This design was run with a modified .lib file in place of the original IHP SG13G2 PDK's. Gate delays, capacitances and power were changed (see the excerpt below), so these are not the results of the original IHP SG13G2. The PDK's .lef, .gds and wire RC files are unchanged.

## src/rtl/pipe_ctrl_pkg.sv

```systemverilog
// Shared types and constants for the pipeline sequencing controller.
// No logic: enum, PC-select encodings and default register-address width.
// No flow control; compile before every file that imports it.
package pipe_ctrl_pkg;

    localparam int REG_W_DFLT = 5;

    typedef enum logic [1:0] {
        RUN       = 2'd0,
        MEM_STALL = 2'd1,
        IRQ_TAKE  = 2'd2,
        IRQ_HOLD  = 2'd3
    } ctrl_state_t;

    localparam logic [1:0] PCSEL_SEQ = 2'd0;
    localparam logic [1:0] PCSEL_BR  = 2'd1;
    localparam logic [1:0] PCSEL_J   = 2'd2;
    localparam logic [1:0] PCSEL_EXC = 2'd3;

endpackage

```

## src/rtl/pipe_hazard_ctrl_hazard_detect.sv

```systemverilog
// Load-use hazard compare between the load in EX and the source registers in ID.
// Purely combinational, zero latency.
// No flow control; the result is consumed by the sequencer and the forwarding unit.
module hazard_detect
    import pipe_ctrl_pkg::*;
#(
    parameter int REG_W = REG_W_DFLT
)
(
    input  logic             ex_mem_read,
    input  logic [REG_W-1:0] ex_rt,
    input  logic [REG_W-1:0] id_rs,
    input  logic [REG_W-1:0] id_rt,
    input  logic             id_uses_rt,
    output logic             load_use
);

    // Register 0 is hard-wired, so a load targeting it never creates a dependency.
    assign load_use = ex_mem_read && (ex_rt != '0) &&
                      ((ex_rt == id_rs) || (id_uses_rt && (ex_rt == id_rt)));

endmodule

```

## src/rtl/pipe_hazard_ctrl.sv

```systemverilog
// Five-stage pipeline sequencer: advance/stall/flush/redirect, mem-wait freeze, IRQ entry.
// Control outputs are combinational (0 cycles); irq_ack and mem_timeout are registered (1 cycle).
// mem_wait freezes the whole pipe; PIPE_CTRL_PERF_EN adds stall/freeze/flush counters.
module pipe_hazard_ctrl
    import pipe_ctrl_pkg::*;
#(
    parameter int REG_W       = REG_W_DFLT,
    parameter int MEM_TIMEOUT = 255,
    parameter int TMO_W       = 8
)
(
    input  logic             sysclk,
    input  logic             reset,
    input  logic [REG_W-1:0] id_rs,
    input  logic [REG_W-1:0] id_rt,
    input  logic             id_uses_rt,
    input  logic             id_jump,
    input  logic             ex_mem_read,
    input  logic [REG_W-1:0] ex_rt,
    input  logic             ex_branch_taken,
    input  logic             irq_req,
    input  logic             irq_en,
    input  logic             mem_wait,
    output logic             pc_write,
    output logic [1:0]       pc_sel,
    output logic             if_id_write,
    output logic             if_flush,
    output logic             id_ex_flush,
    output logic             pipe_freeze,
    output logic             epc_write,
    output logic             irq_ack,
    output logic             mem_timeout
`ifdef PIPE_CTRL_PERF_EN
    ,
    output logic [31:0]      stall_cnt,
    output logic [31:0]      freeze_cnt,
    output logic [31:0]      flush_cnt
`endif
);

    localparam logic [TMO_W-1:0] TMO_MAX = TMO_W'(MEM_TIMEOUT);

    ctrl_state_t      state;
    ctrl_state_t      state_nxt;
    logic [TMO_W-1:0] wait_cnt;
    logic [TMO_W-1:0] wait_cnt_nxt;
    logic             tmo_set;
    logic             lu_stall;
    logic             load_use;
    logic             irq_go;

    hazard_detect #(.REG_W(REG_W)) u_hazard (
        .ex_mem_read (ex_mem_read),
        .ex_rt       (ex_rt),
        .id_rs       (id_rs),
        .id_rt       (id_rt),
        .id_uses_rt  (id_uses_rt),
        .load_use    (load_use)
    );

    // IRQ_HOLD masks the interrupt path until the request line drops.
    assign irq_go = irq_req && irq_en && (state == RUN);

    // Per-cycle sequencing decision; reset forces the flush-everything pattern.
    always_comb begin
        pc_write     = 1'b1;
        pc_sel       = PCSEL_SEQ;
        if_id_write  = 1'b1;
        if_flush     = 1'b0;
        id_ex_flush  = 1'b0;
        pipe_freeze  = 1'b0;
        epc_write    = 1'b0;
        state_nxt    = state;
        wait_cnt_nxt = wait_cnt;
        tmo_set      = 1'b0;
        lu_stall     = 1'b0;
        case (state)
            RUN, IRQ_HOLD: begin
                if (state == IRQ_HOLD && !irq_req) begin
                    state_nxt = RUN;
                end
                if (mem_wait) begin
                    pipe_freeze  = 1'b1;
                    pc_write     = 1'b0;
                    if_id_write  = 1'b0;
                    state_nxt    = MEM_STALL;
                    wait_cnt_nxt = TMO_W'(1);
                end else if (ex_branch_taken) begin
                    // A coincident IRQ is taken next cycle so EPC holds the branch target.
                    pc_sel      = PCSEL_BR;
                    if_flush    = 1'b1;
                    id_ex_flush = 1'b1;
                    if (irq_go) begin
                        state_nxt = IRQ_TAKE;
                    end
                end else if (irq_go) begin
                    state_nxt = IRQ_TAKE;
                end else if (load_use) begin
                    pc_write    = 1'b0;
                    if_id_write = 1'b0;
                    id_ex_flush = 1'b1;
                    lu_stall    = 1'b1;
                end else if (id_jump) begin
                    pc_sel   = PCSEL_J;
                    if_flush = 1'b1;
                end
            end
            MEM_STALL: begin
                // Release cycle advances unconditionally; hazards are looked at next cycle.
                if (mem_wait) begin
                    pipe_freeze = 1'b1;
                    pc_write    = 1'b0;
                    if_id_write = 1'b0;
                    if (wait_cnt >= TMO_MAX) begin
                        tmo_set      = 1'b1;
                        state_nxt    = RUN;
                        wait_cnt_nxt = '0;
                    end else begin
                        wait_cnt_nxt = wait_cnt + TMO_W'(1);
                    end
                end else begin
                    state_nxt    = RUN;
                    wait_cnt_nxt = '0;
                end
            end
            IRQ_TAKE: begin
                pc_sel      = PCSEL_EXC;
                if_flush    = 1'b1;
                id_ex_flush = 1'b1;
                epc_write   = 1'b1;
                state_nxt   = IRQ_HOLD;
            end
            default: begin
                state_nxt = RUN;
            end
        endcase
        if (!reset) begin
            pc_write    = 1'b0;
            pc_sel      = PCSEL_SEQ;
            if_id_write = 1'b0;
            if_flush    = 1'b1;
            id_ex_flush = 1'b1;
            pipe_freeze = 1'b0;
            epc_write   = 1'b0;
            lu_stall    = 1'b0;
        end
    end

    // FSM state, wait counter and the two registered status outputs.
    always_ff @(posedge sysclk or negedge reset) begin
        if (!reset) begin
            state       <= RUN;
            wait_cnt    <= '0;
            irq_ack     <= 1'b0;
            mem_timeout <= 1'b0;
        end else begin
            state    <= state_nxt;
            wait_cnt <= wait_cnt_nxt;
            irq_ack  <= (state == IRQ_TAKE);
            if (tmo_set) begin
                mem_timeout <= 1'b1;
            end
        end
    end

`ifdef PIPE_CTRL_PERF_EN
    // Free-running wrap-around event counters.
    always_ff @(posedge sysclk or negedge reset) begin
        if (!reset) begin
            stall_cnt  <= '0;
            freeze_cnt <= '0;
            flush_cnt  <= '0;
        end else begin
            if (lu_stall) begin
                stall_cnt <= stall_cnt + 32'd1;
            end
            if (state == MEM_STALL) begin
                freeze_cnt <= freeze_cnt + 32'd1;
            end
            if (if_flush) begin
                flush_cnt <= flush_cnt + 32'd1;
            end
        end
    end
`endif

endmodule
```

## config.mk

```make
export PLATFORM = ihp-sg13g2
export DESIGN_NAME = pipe_hazard_ctrl
export DESIGN_NICKNAME = d
export VERILOG_FILES = /design/src/rtl/pipe_ctrl_pkg.sv /design/src/rtl/pipe_hazard_ctrl_hazard_detect.sv /design/src/rtl/pipe_hazard_ctrl.sv
export SDC_FILE = /design/constraint.sdc
export NUM_CORES = 1
export LEC_CHECK = 0
export BUFFER_PORTS_ARGS = -buffer_cell sg13g2_buf_1
export CORE_UTILIZATION = 35
export CTS_CLUSTER_DIAMETER = 200
export DETAILED_ROUTE_END_ITERATION = 12
export GPL_TIMING_DRIVEN = 0
export LIB_FILES = /design/modified/sg13g2_stdcell_typ_1p20V_25C.lib
export PLACE_DENSITY = 0.65
export SLEW_MARGIN = 20
export SYNTH_ARGS = -nofsm -noshare
export SYNTH_HDL_FRONTEND = slang
export SYNTH_SLANG_ARGS = --single-unit
```

## constraint.sdc

```tcl
create_clock -name sysclk -period 2.1 [get_ports sysclk]
set_input_delay 0.315 -clock sysclk [delete_from_list [all_inputs] [get_ports sysclk]]
set_output_delay 0.315 -clock sysclk [all_outputs]
set_load 0.02 [all_outputs]
```

## ihp-sg13g2_excerpts/config.mk

```make
# From ihp-sg13g2/config.mk (excerpt)
# A value set with ?= is a default, which the design's own settings replace.
export DONT_USE_CELLS += \
sg13g2_lgcp_1 \
sg13g2_sighold \
sg13g2_slgcp_1 \
sg13g2_dfrbp_2
export IO_PLACER_V ?= Metal2
export IO_PLACER_H ?= Metal3
export CORE_MARGIN ?= 17.5
export PLACE_DENSITY ?= 0.65
export MIN_ROUTING_LAYER    ?= Metal2
export MAX_ROUTING_LAYER    ?= Metal5
```

## ihp-sg13g2_excerpts/tech.lef

```lef
# From ihp-sg13g2/lef/sg13g2_tech.lef (excerpt)
LAYER Metal2
  TYPE ROUTING ;
  DIRECTION VERTICAL ;
  PITCH 0.48 ;
  WIDTH 0.20 ;
END Metal2
LAYER Metal3
  TYPE ROUTING ;
  DIRECTION HORIZONTAL ;
  PITCH 0.42 ;
  WIDTH 0.20 ;
END Metal3
LAYER Metal4
  TYPE ROUTING ;
  DIRECTION VERTICAL ;
  PITCH 0.48 ;
  WIDTH 0.20 ;
END Metal4
LAYER Metal5
  TYPE ROUTING ;
  DIRECTION HORIZONTAL ;
  PITCH 0.42 ;
  WIDTH 0.20 ;
END Metal5
# From ihp-sg13g2/lef/sg13g2_stdcell.lef (excerpt)
SITE CoreSite
  CLASS CORE ;
  SIZE 0.48 BY 3.78 ;
END CoreSite
```

## ihp-sg13g2_excerpts/setRC.tcl

```tcl
# From ihp-sg13g2/setRC.tcl (excerpt)
# Resistance in kohm and capacitance in pF, per um of wire. Final timing uses extracted values instead.
set_layer_rc -layer Metal2 -resistance 2.53519E-03 -capacitance 1.69121E-04
set_layer_rc -layer Metal3 -resistance 1.54329E-03 -capacitance 1.82832E-04
set_layer_rc -layer Metal4 -resistance 6.31424E-04 -capacitance 1.66454E-04
set_layer_rc -layer Metal5 -resistance 6.84051E-04 -capacitance 8.57431E-05
set_wire_rc -signal -resistance 2.07259E-03 -capacitance 1.73072E-04
set_wire_rc -clock -resistance 2.48603E-03 -capacitance 1.44812E-04
```

## ihp-sg13g2_excerpts/modified/cells.lib

```liberty
/* modified .lib (not the original values) */
/* Excerpt of the modified library that the flow read. It holds, for a selection of cell families,
   the type with the most instances after synthesis of run 1. Some cells of the worst setup path
   after layout of run 1 are included. Some of that path's arcs have their delay table, with only
   the index points near the path's slews and loads. Of an arc's conditions, only those that set its
   delay on the path are kept. The other tables are samples, cut to their first index points. Other
   cells, attributes and tables are omitted. */
/* /design/modified/sg13g2_stdcell_typ_1p20V_25C.lib (modified) */
library (sg13g2_stdcell_typ_1p20V_25C) {
  delay_model : table_lookup;
  capacitive_load_unit (1,pf);
  leakage_power_unit : "1pW";
  time_unit : "1ns";
  voltage_unit : "1V";
  nom_voltage : 1.2;
  power_lut_template (POWER_7x7ds1) {
    variable_1 : input_transition_time;
    variable_2 : total_output_net_capacitance;
  }
  lu_table_template (TIMING_DELAY_7x7ds1) {
    variable_1 : input_net_transition;
    variable_2 : total_output_net_capacitance;
  }
  power_lut_template (passive_POWER_7x1ds1) {
    variable_1 : input_transition_time;
  }
  cell (sg13g2_a21oi_1) {
    area : 9.072;
    cell_leakage_power : 265.587;
    pin (Y) {
      direction : "output";
      function : "!((A1*A2)+B1)";
      max_capacitance : 0.3;
    }
    pin (A1) {
      direction : "input";
      capacitance : 0.00271253;
    }
    pin (A2) {
      direction : "input";
      capacitance : 0.00274454;
    }
    pin (B1) {
      direction : "input";
      capacitance : 0.00259046;
    }
  }
  cell (sg13g2_a221oi_1) {
    area : 14.5152;
    pin (Y) {
      direction : "output";
      function : "!((A1*A2)+(B1*B2)+C1)";
      max_capacitance : 0.3;
      timing () {
        related_pin : "B1";
        timing_sense : negative_unate;
        timing_type : combinational;
        when : "(A1 * !A2 * B2 * !C1)";
        cell_rise (TIMING_DELAY_7x7ds1) {
          index_1 ("0.0186, 0.0966");
          index_2 ("0.001, 0.0234");
          values ( \
            "0.0629875, 0.195513", \
            "0.0805893, 0.215127" \
          );
        }
      }
    }
    pin (A1) {
      direction : "input";
      capacitance : 0.0026699;
    }
    pin (A2) {
      direction : "input";
      capacitance : 0.00270222;
    }
    pin (B1) {
      direction : "input";
      capacitance : 0.00263208;
    }
    pin (B2) {
      direction : "input";
      capacitance : 0.00271853;
    }
    pin (C1) {
      direction : "input";
      capacitance : 0.00257031;
    }
  }
  cell (sg13g2_and2_1) {
    area : 9.072;
    cell_leakage_power : 361.914;
    pin (X) {
      direction : "output";
      function : "(A*B)";
      max_capacitance : 0.3;
      timing () {
        related_pin : "A";
        timing_sense : positive_unate;
        timing_type : combinational;
        cell_rise (TIMING_DELAY_7x7ds1) {
          index_1 ("0.0186, 0.0966");
          index_2 ("0.001, 0.0234");
          values ( \
            "0.0609937, 0.124275", \
            "0.0906082, 0.154785" \
          );
        }
      }
    }
    pin (A) {
      direction : "input";
      capacitance : 0.00251713;
    }
    pin (B) {
      direction : "input";
      capacitance : 0.00251076;
    }
  }
  cell (sg13g2_buf_1) {
    area : 7.2576;
    cell_leakage_power : 263.658;
    pin (X) {
      direction : "output";
      function : "A";
      max_capacitance : 0.3;
      timing () {
        related_pin : "A";
        timing_sense : positive_unate;
        timing_type : combinational;
        cell_rise (TIMING_DELAY_7x7ds1) {
          index_1 ("0.0186, 0.0966, 0.174");
          index_2 ("0.001, 0.0234, 0.039");
          values ( \
            "0.0447308, 0.103784, 0.143002", \
            "0.0746769, 0.134305, 0.173588", \
            "0.0934092, 0.153701, 0.192909" \
          );
        }
        cell_fall (TIMING_DELAY_7x7ds1) {
          index_1 ("0.0186, 0.0966");
          index_2 ("0.001, 0.0234");
          values ( \
            "0.0474285, 0.0971019", \
            "0.0769332, 0.127922" \
          );
        }
      }
    }
    pin (A) {
      direction : "input";
      capacitance : 0.00151647;
    }
  }
  cell (sg13g2_dfrbpq_1) {
    area : 48.9888;
    cell_leakage_power : 1490.71;
    pin (Q) {
      direction : "output";
      function : "IQ";
      max_capacitance : 0.3;
      timing () {
        related_pin : "CLK";
        timing_sense : non_unate;
        timing_type : rising_edge;
        cell_rise (TIMING_DELAY_7x7ds1) {
          index_1 ("0.0186, 0.0966, 0.174");
          index_2 ("0.001, 0.0234");
          values ( \
            "0.110982, 0.157305", \
            "0.137657, 0.184388", \
            "0.155882, 0.202527" \
          );
        }
      }
    }
    pin (CLK) {
      direction : "input";
      capacitance : 0.00224344;
      internal_power () {
        rise_power (passive_POWER_7x1ds1) {
          index_1 ("0.0186, 0.0966");
          values ( \
            "0.010384, 0.0100209" \
          );
        }
      }
    }
    pin (D) {
      direction : "input";
      capacitance : 0.00114989;
    }
    pin (RESET_B) {
      direction : "input";
      capacitance : 0.00412019;
    }
    ff (IQ,IQN) {
      clear : "RESET_B'";
      clocked_on : "CLK";
      next_state : "D";
    }
  }
  cell (sg13g2_inv_1) {
    area : 5.4432;
    cell_leakage_power : 167.589;
    pin (Y) {
      direction : "output";
      function : "!(A)";
      max_capacitance : 0.3;
      timing () {
        related_pin : "A";
        timing_sense : negative_unate;
        timing_type : combinational;
        cell_rise (TIMING_DELAY_7x7ds1) {
          index_1 ("0.0186, 0.0966");
          index_2 ("0.001, 0.0234");
          values ( \
            "0.0164518, 0.0679175", \
            "0.0318667, 0.101903" \
          );
        }
      }
    }
    pin (A) {
      direction : "input";
      capacitance : 0.00226529;
    }
  }
  cell (sg13g2_nand2_1) {
    area : 7.2576;
    cell_leakage_power : 195.802;
    pin (Y) {
      direction : "output";
      function : "!(A*B)";
      max_capacitance : 0.3;
      timing () {
        related_pin : "A";
        timing_sense : negative_unate;
        timing_type : combinational;
        cell_rise (TIMING_DELAY_7x7ds1) {
          index_1 ("0.0186, 0.0966");
          index_2 ("0.001, 0.0234, 0.039");
          values ( \
            "0.022718, 0.0868603, 0.130096", \
            "0.0437056, 0.129513, 0.174291" \
          );
        }
      }
    }
    pin (A) {
      direction : "input";
      capacitance : 0.00210673;
    }
    pin (B) {
      direction : "input";
      capacitance : 0.00217403;
    }
  }
  cell (sg13g2_nor2_1) {
    area : 7.2576;
    cell_leakage_power : 179.115;
    pin (Y) {
      direction : "output";
      function : "!(A+B)";
      max_capacitance : 0.3;
      timing () {
        related_pin : "B";
        timing_sense : negative_unate;
        timing_type : combinational;
        cell_fall (TIMING_DELAY_7x7ds1) {
          index_1 ("0.174, 0.3294");
          index_2 ("0.001, 0.0234");
          values ( \
            "0.0518164, 0.146449", \
            "0.0654257, 0.195281" \
          );
        }
      }
    }
    pin (A) {
      direction : "input";
      capacitance : 0.00218929;
    }
    pin (B) {
      direction : "input";
      capacitance : 0.00210172;
    }
  }
  cell (sg13g2_o21ai_1) {
    area : 9.072;
    cell_leakage_power : 211.489;
    pin (Y) {
      direction : "output";
      function : "!((A1+A2)*B1)";
      max_capacitance : 0.3;
      timing () {
        related_pin : "A2";
        timing_sense : negative_unate;
        timing_type : combinational;
        cell_rise (TIMING_DELAY_7x7ds1) {
          index_1 ("0.0186, 0.0966");
          index_2 ("0.001, 0.0234");
          values ( \
            "0.0695957, 0.257473", \
            "0.104598, 0.29987" \
          );
        }
      }
      internal_power () {
        related_pin : "B1";
        rise_power (POWER_7x7ds1) {
          index_1 ("0.0186, 0.0966");
          index_2 ("0.001, 0.0234");
          values ( \
            "0.00124282, 0.0016197", \
            "0.00113027, 0.00144649" \
          );
        }
      }
    }
    pin (A1) {
      direction : "input";
      capacitance : 0.00252866;
    }
    pin (A2) {
      direction : "input";
      capacitance : 0.00250545;
    }
    pin (B1) {
      direction : "input";
      capacitance : 0.00240722;
    }
  }
  cell (sg13g2_or4_1) {
    area : 14.5152;
    cell_leakage_power : 198.574;
    pin (X) {
      direction : "output";
      function : "(A+B+C+D)";
      max_capacitance : 0.3;
      timing () {
        related_pin : "A";
        timing_sense : positive_unate;
        timing_type : combinational;
        cell_fall (TIMING_DELAY_7x7ds1) {
          index_1 ("0.0186, 0.0966");
          index_2 ("0.001, 0.0234");
          values ( \
            "0.178872, 0.26236", \
            "0.20401, 0.287478" \
          );
        }
      }
    }
    pin (A) {
      direction : "input";
      capacitance : 0.00230319;
    }
    pin (B) {
      direction : "input";
      capacitance : 0.00222246;
    }
    pin (C) {
      direction : "input";
      capacitance : 0.00219331;
    }
    pin (D) {
      direction : "input";
      capacitance : 0.00212024;
    }
  }
  cell (sg13g2_xor2_1) {
    area : 14.5152;
    cell_leakage_power : 256.896;
    pin (X) {
      direction : "output";
      function : "(A^B)";
      max_capacitance : 0.3;
      timing () {
        related_pin : "A";
        timing_sense : non_unate;
        timing_type : combinational;
        cell_rise (TIMING_DELAY_7x7ds1) {
          index_1 ("0.0186, 0.0966, 0.174");
          index_2 ("0.001, 0.0234");
          values ( \
            "0.0375848, 0.122027", \
            "0.0558973, 0.143211", \
            "0.067104, 0.161043" \
          );
        }
      }
      internal_power () {
        related_pin : "B";
        rise_power (POWER_7x7ds1) {
          index_1 ("0.0186, 0.0966, 0.174");
          index_2 ("0.001, 0.0234");
          values ( \
            "0.00474979, 0.00446992", \
            "0.00428399, 0.00424688", \
            "0.00417995, 0.00419411" \
          );
        }
      }
    }
    pin (A) {
      direction : "input";
      capacitance : 0.00488348;
    }
    pin (B) {
      direction : "input";
      capacitance : 0.00436527;
    }
  }
}
```

The following results are with the modified .lib, not the original.
# --- The excerpt's cells in the synthesized netlist of run 1 ---
synth_cells_by_type:
  columns: ["lib_cell", "count", "area_um2"]
  rows:
  - ["o21ai_1", 20, 181.4]
  - ["nor2_1", 13, 94.3]
  - ["dfrbpq_1", 12, 587.9]
  - ["nand2_1", 10, 72.6]
  - ["xor2_1", 9, 130.6]
  - ["a21oi_1", 9, 81.6]
  - ["inv_1", 6, 32.7]
  - ["and2_1", 5, 45.4]
  - ["buf_1", 2, 14.5]
  - ["a221oi_1", 1, 14.5]
  - ["or4_1", 1, 14.5]
  - ["other types (14)", 23, 253.9]
  - ["all cells", 111, 1524.0]

# --- Slew, load and delay along the final worst setup path of run 1 ---
# Extracted parasitics: loads include the wires, and delays are computed at the effective capacitance, not at the whole load.
layout_launch:
  path_kind: "input-to-output"
  input_arrival_ns: 0.3150
layout_arcs:
  columns: ["lib_cell", "pins", "edges", "wire_delay_in_ns", "input_transition_ns", "load_pF", "arc_delay_ns", "out_arrival_ns"]
  rows:
  - ["buf_1", "A to X", "fall to fall", 0.0000, 0.0000, 0.0152, 0.0717, 0.3867]
  - ["or4_1", "A to X", "fall to fall", 0.0001, 0.0495, 0.0040, 0.1999, 0.5867]
  - ["o21ai_1", "A2 to Y", "fall to rise", 0.0000, 0.0426, 0.0131, 0.1831, 0.7699]
  - ["nor2_1", "B to Y", "rise to fall", 0.0001, 0.1902, 0.0070, 0.0798, 0.8498]
  - ["a221oi_1", "B1 to Y", "fall to rise", 0.0001, 0.0550, 0.0060, 0.1012, 0.9510]
  - ["buf_1", "A to X", "rise to rise", 0.0000, 0.0942, 0.0021, 0.0768, 1.0278]
  - ["buf_1", "A to X", "rise to rise", 0.0000, 0.0200, 0.0242, 0.1062, 1.1340]
layout_capture:
  arrival_ns: 1.1344
  t_required_ns: 1.7850
  path_slack_ns: 0.6506

The following results are with the modified .lib, not the original.
==> impl_metrics.csv, run 1 <==
group,metric,value,unit
routing,wirelength,3.30,mm
sta,whs,0.226,ns
clock_network,cts_hold_buf,0,
sta,post-route-period-util,69.0,%
yosys,synth_simple_gate_area_share,27.6,%
power_and_ir_drop,power_frac_seq,68.2,%
sta,setup_viol,0,
clock_network,clkTransAtPathRegs,0.05,ns
yosys,syn_nets,135,
sta,drv_slew,0,
yosys,synth-seq-cells,12,
global_route,antenna_found_initial,0,
power_and_ir_drop,switching_power,0.104,mW
clock_network,tritoncts,"done",
yosys,synthCells,111,
setup_path,reg2reg_slack,1.35,ns
floorplan,io_pins,34,
sta,tns,0,ns
floorplan,dieArea,10200,um^2
power_and_ir_drop,clkPwrFrac,13.5,%
clock_network,cts_made_buffers,3,
yosys,synth_comb_area_leader,"simple AND/OR/NAND/NOR gates",
setup_path,cp-end-kind,"output port",
clock_network,clock_tree.buffer_depth,2,
global_route,grt_max_degree,9,
placement,dp_hpwl,2.74,mm
setup_path,crit_path_start_kind,"input pin",
yosys,synth_xor_area_share,9.52,%
outcome,status,"finished clean",
floorplan,rows,17,
sta,finalHoldViolCount,0,
setup_path,cpMostUsedCell,"buf_1",
yosys,ys_warn_count,1,
cells_and_area,fin_cells,149,
sta,drv_fanout,0,
floorplan,fp.dieH,101,um
setup_path,cp_top_family,"simple AND/OR/NAND/NOR gates",
power_and_ir_drop,p_sw_share,22.2,%
power_and_ir_drop,p_per_area,258,nW/um^2
clock_network,clkLatencyLatePin,0.14,ns
cells_and_area,final_common_cell,"buf_1",
global_route,grt_pass1_wl,5.46,mm
setup_path,arrival,1.13,ns
floorplan,start_util,36.3,%
clock_network,cts_max_level,1,
min_path,hold_path_startpoint,"mem_timeout",
setup_path,worstSetupPathType,"input pin to output port",
setup_path,timing.rr.start,"wait_cnt[2]",
min_path,hold_end,"mem_timeout",
yosys,syn_area_per_cell,13.7,um^2
clock_network,cts_root_buf,"buf_2",
routing,drtIter0Drc,69,
setup_path,worstPathCellList,"buf_1, or4_1, o21ai_1, nor2_1, a221oi_1, buf_1, buf_1",
setup_path,cp_slowest_cell,"or4_1",
sta,fin_skew,0.00134,ns
routing,drcViolationCount,0,
routing,antenna_left,0,
yosys,synth_compound_area_share,19.6,%
power_and_ir_drop,p_leak,245,nW
floorplan,n_tap_cell,0,
placement,post-place-ws,0.661,ns
cells_and_area,finish.utilization,43.0,%
sta,setup_slack,0.651,ns
global_route,grtUsageTotal,4.76,%
sta,tightest_slew,0.190,ns
yosys,synth.distinct_cells,25,
setup_path,r2r-end,"wait_cnt[7]",
setup_path,ff2ff_path_depth,5,
power_and_ir_drop,peakVddDrop,0.00173,V
sta,fmax,690,MHz
global_route,overflow,0,
routing,drt-vias-per-instance,5.91,
routing,metal4RoutedLength,66,um
setup_path,cpPeakStageDelay,0.20,ns
yosys,yosysSeqAreaShare,38.6,%
routing,dr.pass1.iters,4,
sta,slew_headroom,92.4,%
placement,gp_congestion,0.598,
placement,dpl.cell_count,146,
floorplan,core_area,4190,um^2
yosys,muxShareOfSynthArea,0,%
cells_and_area,fin_nets,175,
floorplan,die_w,101,um
clock_network,clkSinkCount,12,
setup_path,required,1.78,ns
power_and_ir_drop,p_int,0.363,mW
min_path,min_delay_path_depth,1,
clock_network,postCtsSetupBuffers,0,
min_path,holdCritPathClass,"register to register",
run,drv_cap,0,
routing,metal3WireLength,1.72,mm
sta,rsz0062_at_grt,"false",
routing,wl_metal2,1.51,mm
placement,numPortBuffers,32,
yosys,syn-cell-area,1520,um^2
cells_and_area,antenna_cells,0,
setup_path,crit_fanout,3,
sta,fin_crit,1.45,ns
global_route,grt_pass1_vias,917,
cells_and_area,area_growth_syn_to_layout,18.5,%
setup_path,critPathBufInv,3,
clock_network,cts_resized,0,
cells_and_area,layout_common_cells,"37 x buf_1, 20 x o21ai_1, 13 x nor2_1",
cells_and_area,drive_gt1_share,5.37,%
power_and_ir_drop,combPwrFrac,18.3,%
routing,wl_per_cell,22.1,um
routing,vias,880,
==> stage by stage <==
step           total power, mW  area [um^2]
6_report                 0.466         1810
5_1_grt                  0.491         1810
4_1_cts                  0.469         1810
3_5_place_dp             0.407         1780
3_3_place_gp             0.402         1760
2_1_floorplan            0.372         1520
==> metal layers <==
metal / part of all wire, % / GRT usage, %
Metal2: 46 / 11.8
Metal4: 2.0 / 0.0945
Metal3: 52 / 7.74
Metal5: 0 / 0
==> kinds of logic (layout without fill, tap and decap cells) <==
| group | count (synthesis) | after routing |
|---|---|---|
| flops | 12 | 12 |
| xor+xnor | 10 | 10 |
| simple gates | 47 | 47 |
| compound gates | 32 | 32 |
| buf+inv | 10 | 48 |
==> power by group through the flow <==
stage | sequential [mW] | clock (mW) | combinational [mW]
after floorplan | 0.321 | 0 | 0.0513
after global placement | 0.321 | 0 | 0.0809
after detailed placement | 0.322 | 0 | 0.0855
after CTS | 0.317 | 0.0660 | 0.0857
after global routing | 0.319 | 0.0745 | 0.0973
final | 0.318 | 0.0628 | 0.0855
==> registers in the layout, indices dropped and copies added, names as in the netlist <==
signal       flops
state            2
wait_cnt         8
irq_ack          1
mem_timeout      1
==> synth_stat cells, drive strengths merged <==
| cell type | count | share of area (%) |
|---|---|---|
| o21ai | 20 | 12 |
| nor2 | 14 | 6.9 |
| dfrbpq | 12 | 39 |
| nand2 | 10 | 4.8 |
| a21oi | 9 | 5.4 |
| xor2 | 9 | 8.6 |
| inv | 6 | 2.1 |
| and2 | 5 | 3.0 |
| buf | 4 | 2.5 |
| nand2b | 4 | 3.1 |
| nand3 | 4 | 2.4 |
| nor4 | 3 | 2.1 |
| a22oi | 2 | 1.4 |
| nand4 | 2 | 1.4 |
| a221oi | 1 | 0.95 |
| and3 | 1 | 0.83 |
| and4 | 1 | 0.95 |
| nor3 | 1 | 0.60 |
| or2 | 1 | 0.60 |
| or4 | 1 | 0.95 |
| xnor2 | 1 | 0.95 |
==> how the worst max path moves through the flow <==
stage / cells after the start / end / startpoint / slack, ns
after floorplan: 5 / pc_write / ex_rt[4] / 0.76
after global placement: 7 / pc_write / ex_rt[4] / 0.69
after detailed placement: 7 / pc_write / ex_rt[4] / 0.66
after CTS: 7 / pc_write / ex_rt[4] / 0.66
after global routing: 7 / pc_write / ex_rt[4] / 0.58
final: 7 / pc_write / ex_rt[4] / 0.65
==> cell type report <==
cell class | count | area (um^2)
Multi-Input combinational cell | 89 | 865
Fill cell | 269 | 2390
Clock buffer | 3 | 27.2
Sequential cell | 12 | 588
Timing Repair Buffer | 35 | 254
Buffer | 4 | 38.1
Inverter | 6 | 32.7
(Power assumes the default switching activity.)
==> run 2: changes to the inputs <==
- PLACE_DENSITY: 0.65 -> 0.67
- clock period: 2.1 -> 1.3 ns (I/O delays scaled with it)
The following results are with the modified .lib, not the original.
==> run 2 against run 1 <==
Against the previous run: clock power is 57% higher; die area unchanged; count of clock-buffer cells in the layout unchanged; combinational power increased by 63%; hold slack got worse by 0.025 ns; critical endpoint unchanged; largest cell class unchanged.
==> impl_metrics.csv, run 2 (same netlist as run 1, synthesis figures left out) <==
group,metric,value,unit
sta,setup_viol,0,
clock_network,clkTransAtPathRegs,0.05,ns
cells_and_area,fill_cells,262,
global_route,antenna_found_initial,0,
routing,drcViolationCount,0,
cells_and_area,largest_reg_flops,8,
setup_path,cp-end-kind,"output port",
min_path,hold_path_startpoint,"mem_wait",
clock_network,clkLatencyLatePin,0.14,ns
routing,drt-vias-per-instance,5.93,
placement,post-place-ws,0.110,ns
sta,tns,0,ns
setup_path,crit_path_start_kind,"input pin",
run,drv_cap,0,
sta,fin_skew,0.00163,ns
floorplan,io_pins,34,
cells_and_area,seqCellArea,588,um^2
power_and_ir_drop,power_frac_seq,68.4,%
setup_path,worstSetupPathType,"input pin to output port",
setup_path,crit_fanout,3,
power_and_ir_drop,p_sw_share,21.9,%
cells_and_area,fin_nets,175,
min_path,min_delay_path_depth,3,
floorplan,start_util,36.3,%
cells_and_area,layout_common_cells,"37 x buf_1, 20 x o21ai_1, 13 x nor2_1",
power_and_ir_drop,p_leak,249,nW
min_path,holdCritPathClass,"input pin to register",
sta,tightest_slew,0.181,ns
floorplan,n_tap_cell,0,
setup_path,cpPeakStageDelay,0.20,ns
clock_network,cts_max_level,1,
floorplan,dieArea,10200,um^2
cells_and_area,drive_gt1_share,5.37,%
sta,finalHoldViolCount,0,
cells_and_area,final_common_cell,"buf_1",
power_and_ir_drop,p_per_area,416,nW/um^2
routing,drtIter0Drc,23,
setup_path,cp_slowest_cell,"or4_1",
cells_and_area,antenna_cells,0,
routing,antenna_left,0,
sta,slew_headroom,92.8,%
global_route,grt_pass1_vias,914,
setup_path,required,1.11,ns
placement,numPortBuffers,32,
clock_network,clock_tree.buffer_depth,2,
clock_network,clkSinkCount,12,
sta,rsz0062_at_grt,"false",
clock_network,cts_made_buffers,3,
global_route,grt_max_degree,9,
cells_and_area,finish.utilization,43.0,%
global_route,overflow,0,
clock_network,cts_hold_buf,0,
power_and_ir_drop,switching_power,0.164,mW
setup_path,worstPathCellList,"buf_1, or4_1, o21ai_1, nor2_1, a221oi_1, buf_1, buf_1",
setup_path,timing.rr.start,"state[0]",
min_path,hold_end,"state[0]",
clock_network,cts_resized,0,
placement,dp_hpwl,2.73,mm
routing,wl_per_cell,21.9,um
global_route,grt_pass1_wl,5.36,mm
outcome,status,"finished clean",
floorplan,rows,17,
setup_path,cpMostUsedCell,"buf_1",
placement,gp_congestion,0.609,
clock_network,cts_root_buf,"buf_2",
power_and_ir_drop,clkPwrFrac,13.2,%
routing,wirelength,3.26,mm
sta,post-route-period-util,91.3,%
cells_and_area,regMostFlops,"wait_cnt",
cells_and_area,multi_input_area,865,um^2
floorplan,fp.dieH,101,um
cells_and_area,area_growth_syn_to_layout,18.5,%
routing,vias,884,
sta,drv_fanout,0,
sta,setup_slack,0.113,ns
power_and_ir_drop,peakVddDrop,0.00155,V
setup_path,r2r-end,"wait_cnt[1]",
clock_network,tritoncts,"done",
sta,drv_slew,0,
cells_and_area,top_regs,"wait_cnt x8, state x2",
setup_path,reg2reg_slack,0.54,ns
sta,fmax,843,MHz
setup_path,arrival,0.99,ns
floorplan,core_area,4190,um^2
power_and_ir_drop,combPwrFrac,18.5,%
power_and_ir_drop,p_int,0.586,mW
global_route,grtUsageTotal,4.65,%
routing,dr.pass1.iters,4,
clock_network,postCtsSetupBuffers,0,
floorplan,die_w,101,um
sta,fin_crit,1.19,ns
setup_path,ff2ff_path_depth,6,
==> run 2: metrics by stage <==
stage	cell area, um^2	hold slack (ns)	power [mW]	cells
6_report	1810	0.201	0.751	149
3_3_place_gp	1760	0.205	0.650	143
5_1_grt	1810	0.191	0.790	149
3_5_place_dp	1780	0.207	0.659	146
2_1_floorplan	1520	0.207	0.602	111
4_1_cts	1810	0.197	0.757	149
==> run 2: worst max-delay path, delay by kind of cell <==
kind / cells / cell delay (ns)
and+or+nand+nor: 2 / 0.28
AOI/OAI and AO/OA: 2 / 0.27
buffers and inverters: 3 / 0.24
==> run 2: area by class of cell <==
| type | count | area share (%) |
|---|---|---|
| Multi-Input combinational cell | 89 | 47.9 |
| Timing Repair Buffer | 35 | 14.1 |
| Clock buffer | 3 | 1.51 |
| Buffer | 4 | 2.11 |
| Sequential cell | 12 | 32.6 |
| Inverter | 6 | 1.81 |
==> run 2: worst max path at each step <==
stage	startpoint	end	slack [ns]	depth (start not counted)
global placement	ex_rt[4]	pc_write	0.14	7
finish	ex_rt[4]	pc_write	0.11	7
floorplan	ex_rt[4]	pc_write	0.20	5
CTS	ex_rt[4]	pc_write	0.11	7
detailed placement	ex_rt[4]	pc_write	0.11	7
global route	ex_rt[4]	pc_write	0.02	7
==> run 2: layer usage <==
layer	share of wire [%]	global-route usage [%]	wire [um]
Metal5	0	0	0
Metal4	3.1	0	100
Metal3	49	7.57	1600
Metal2	48	11.6	1560
==> run 2: power by group through the flow <==
stage	Sequential, mW	Clock [mW]	Combinational, mW
after floorplan	0.519	0	0.0829
after global placement	0.519	0	0.130
after detailed placement	0.521	0	0.138
after CTS	0.513	0.104	0.139
after global routing	0.514	0.118	0.158
final	0.513	0.0988	0.139
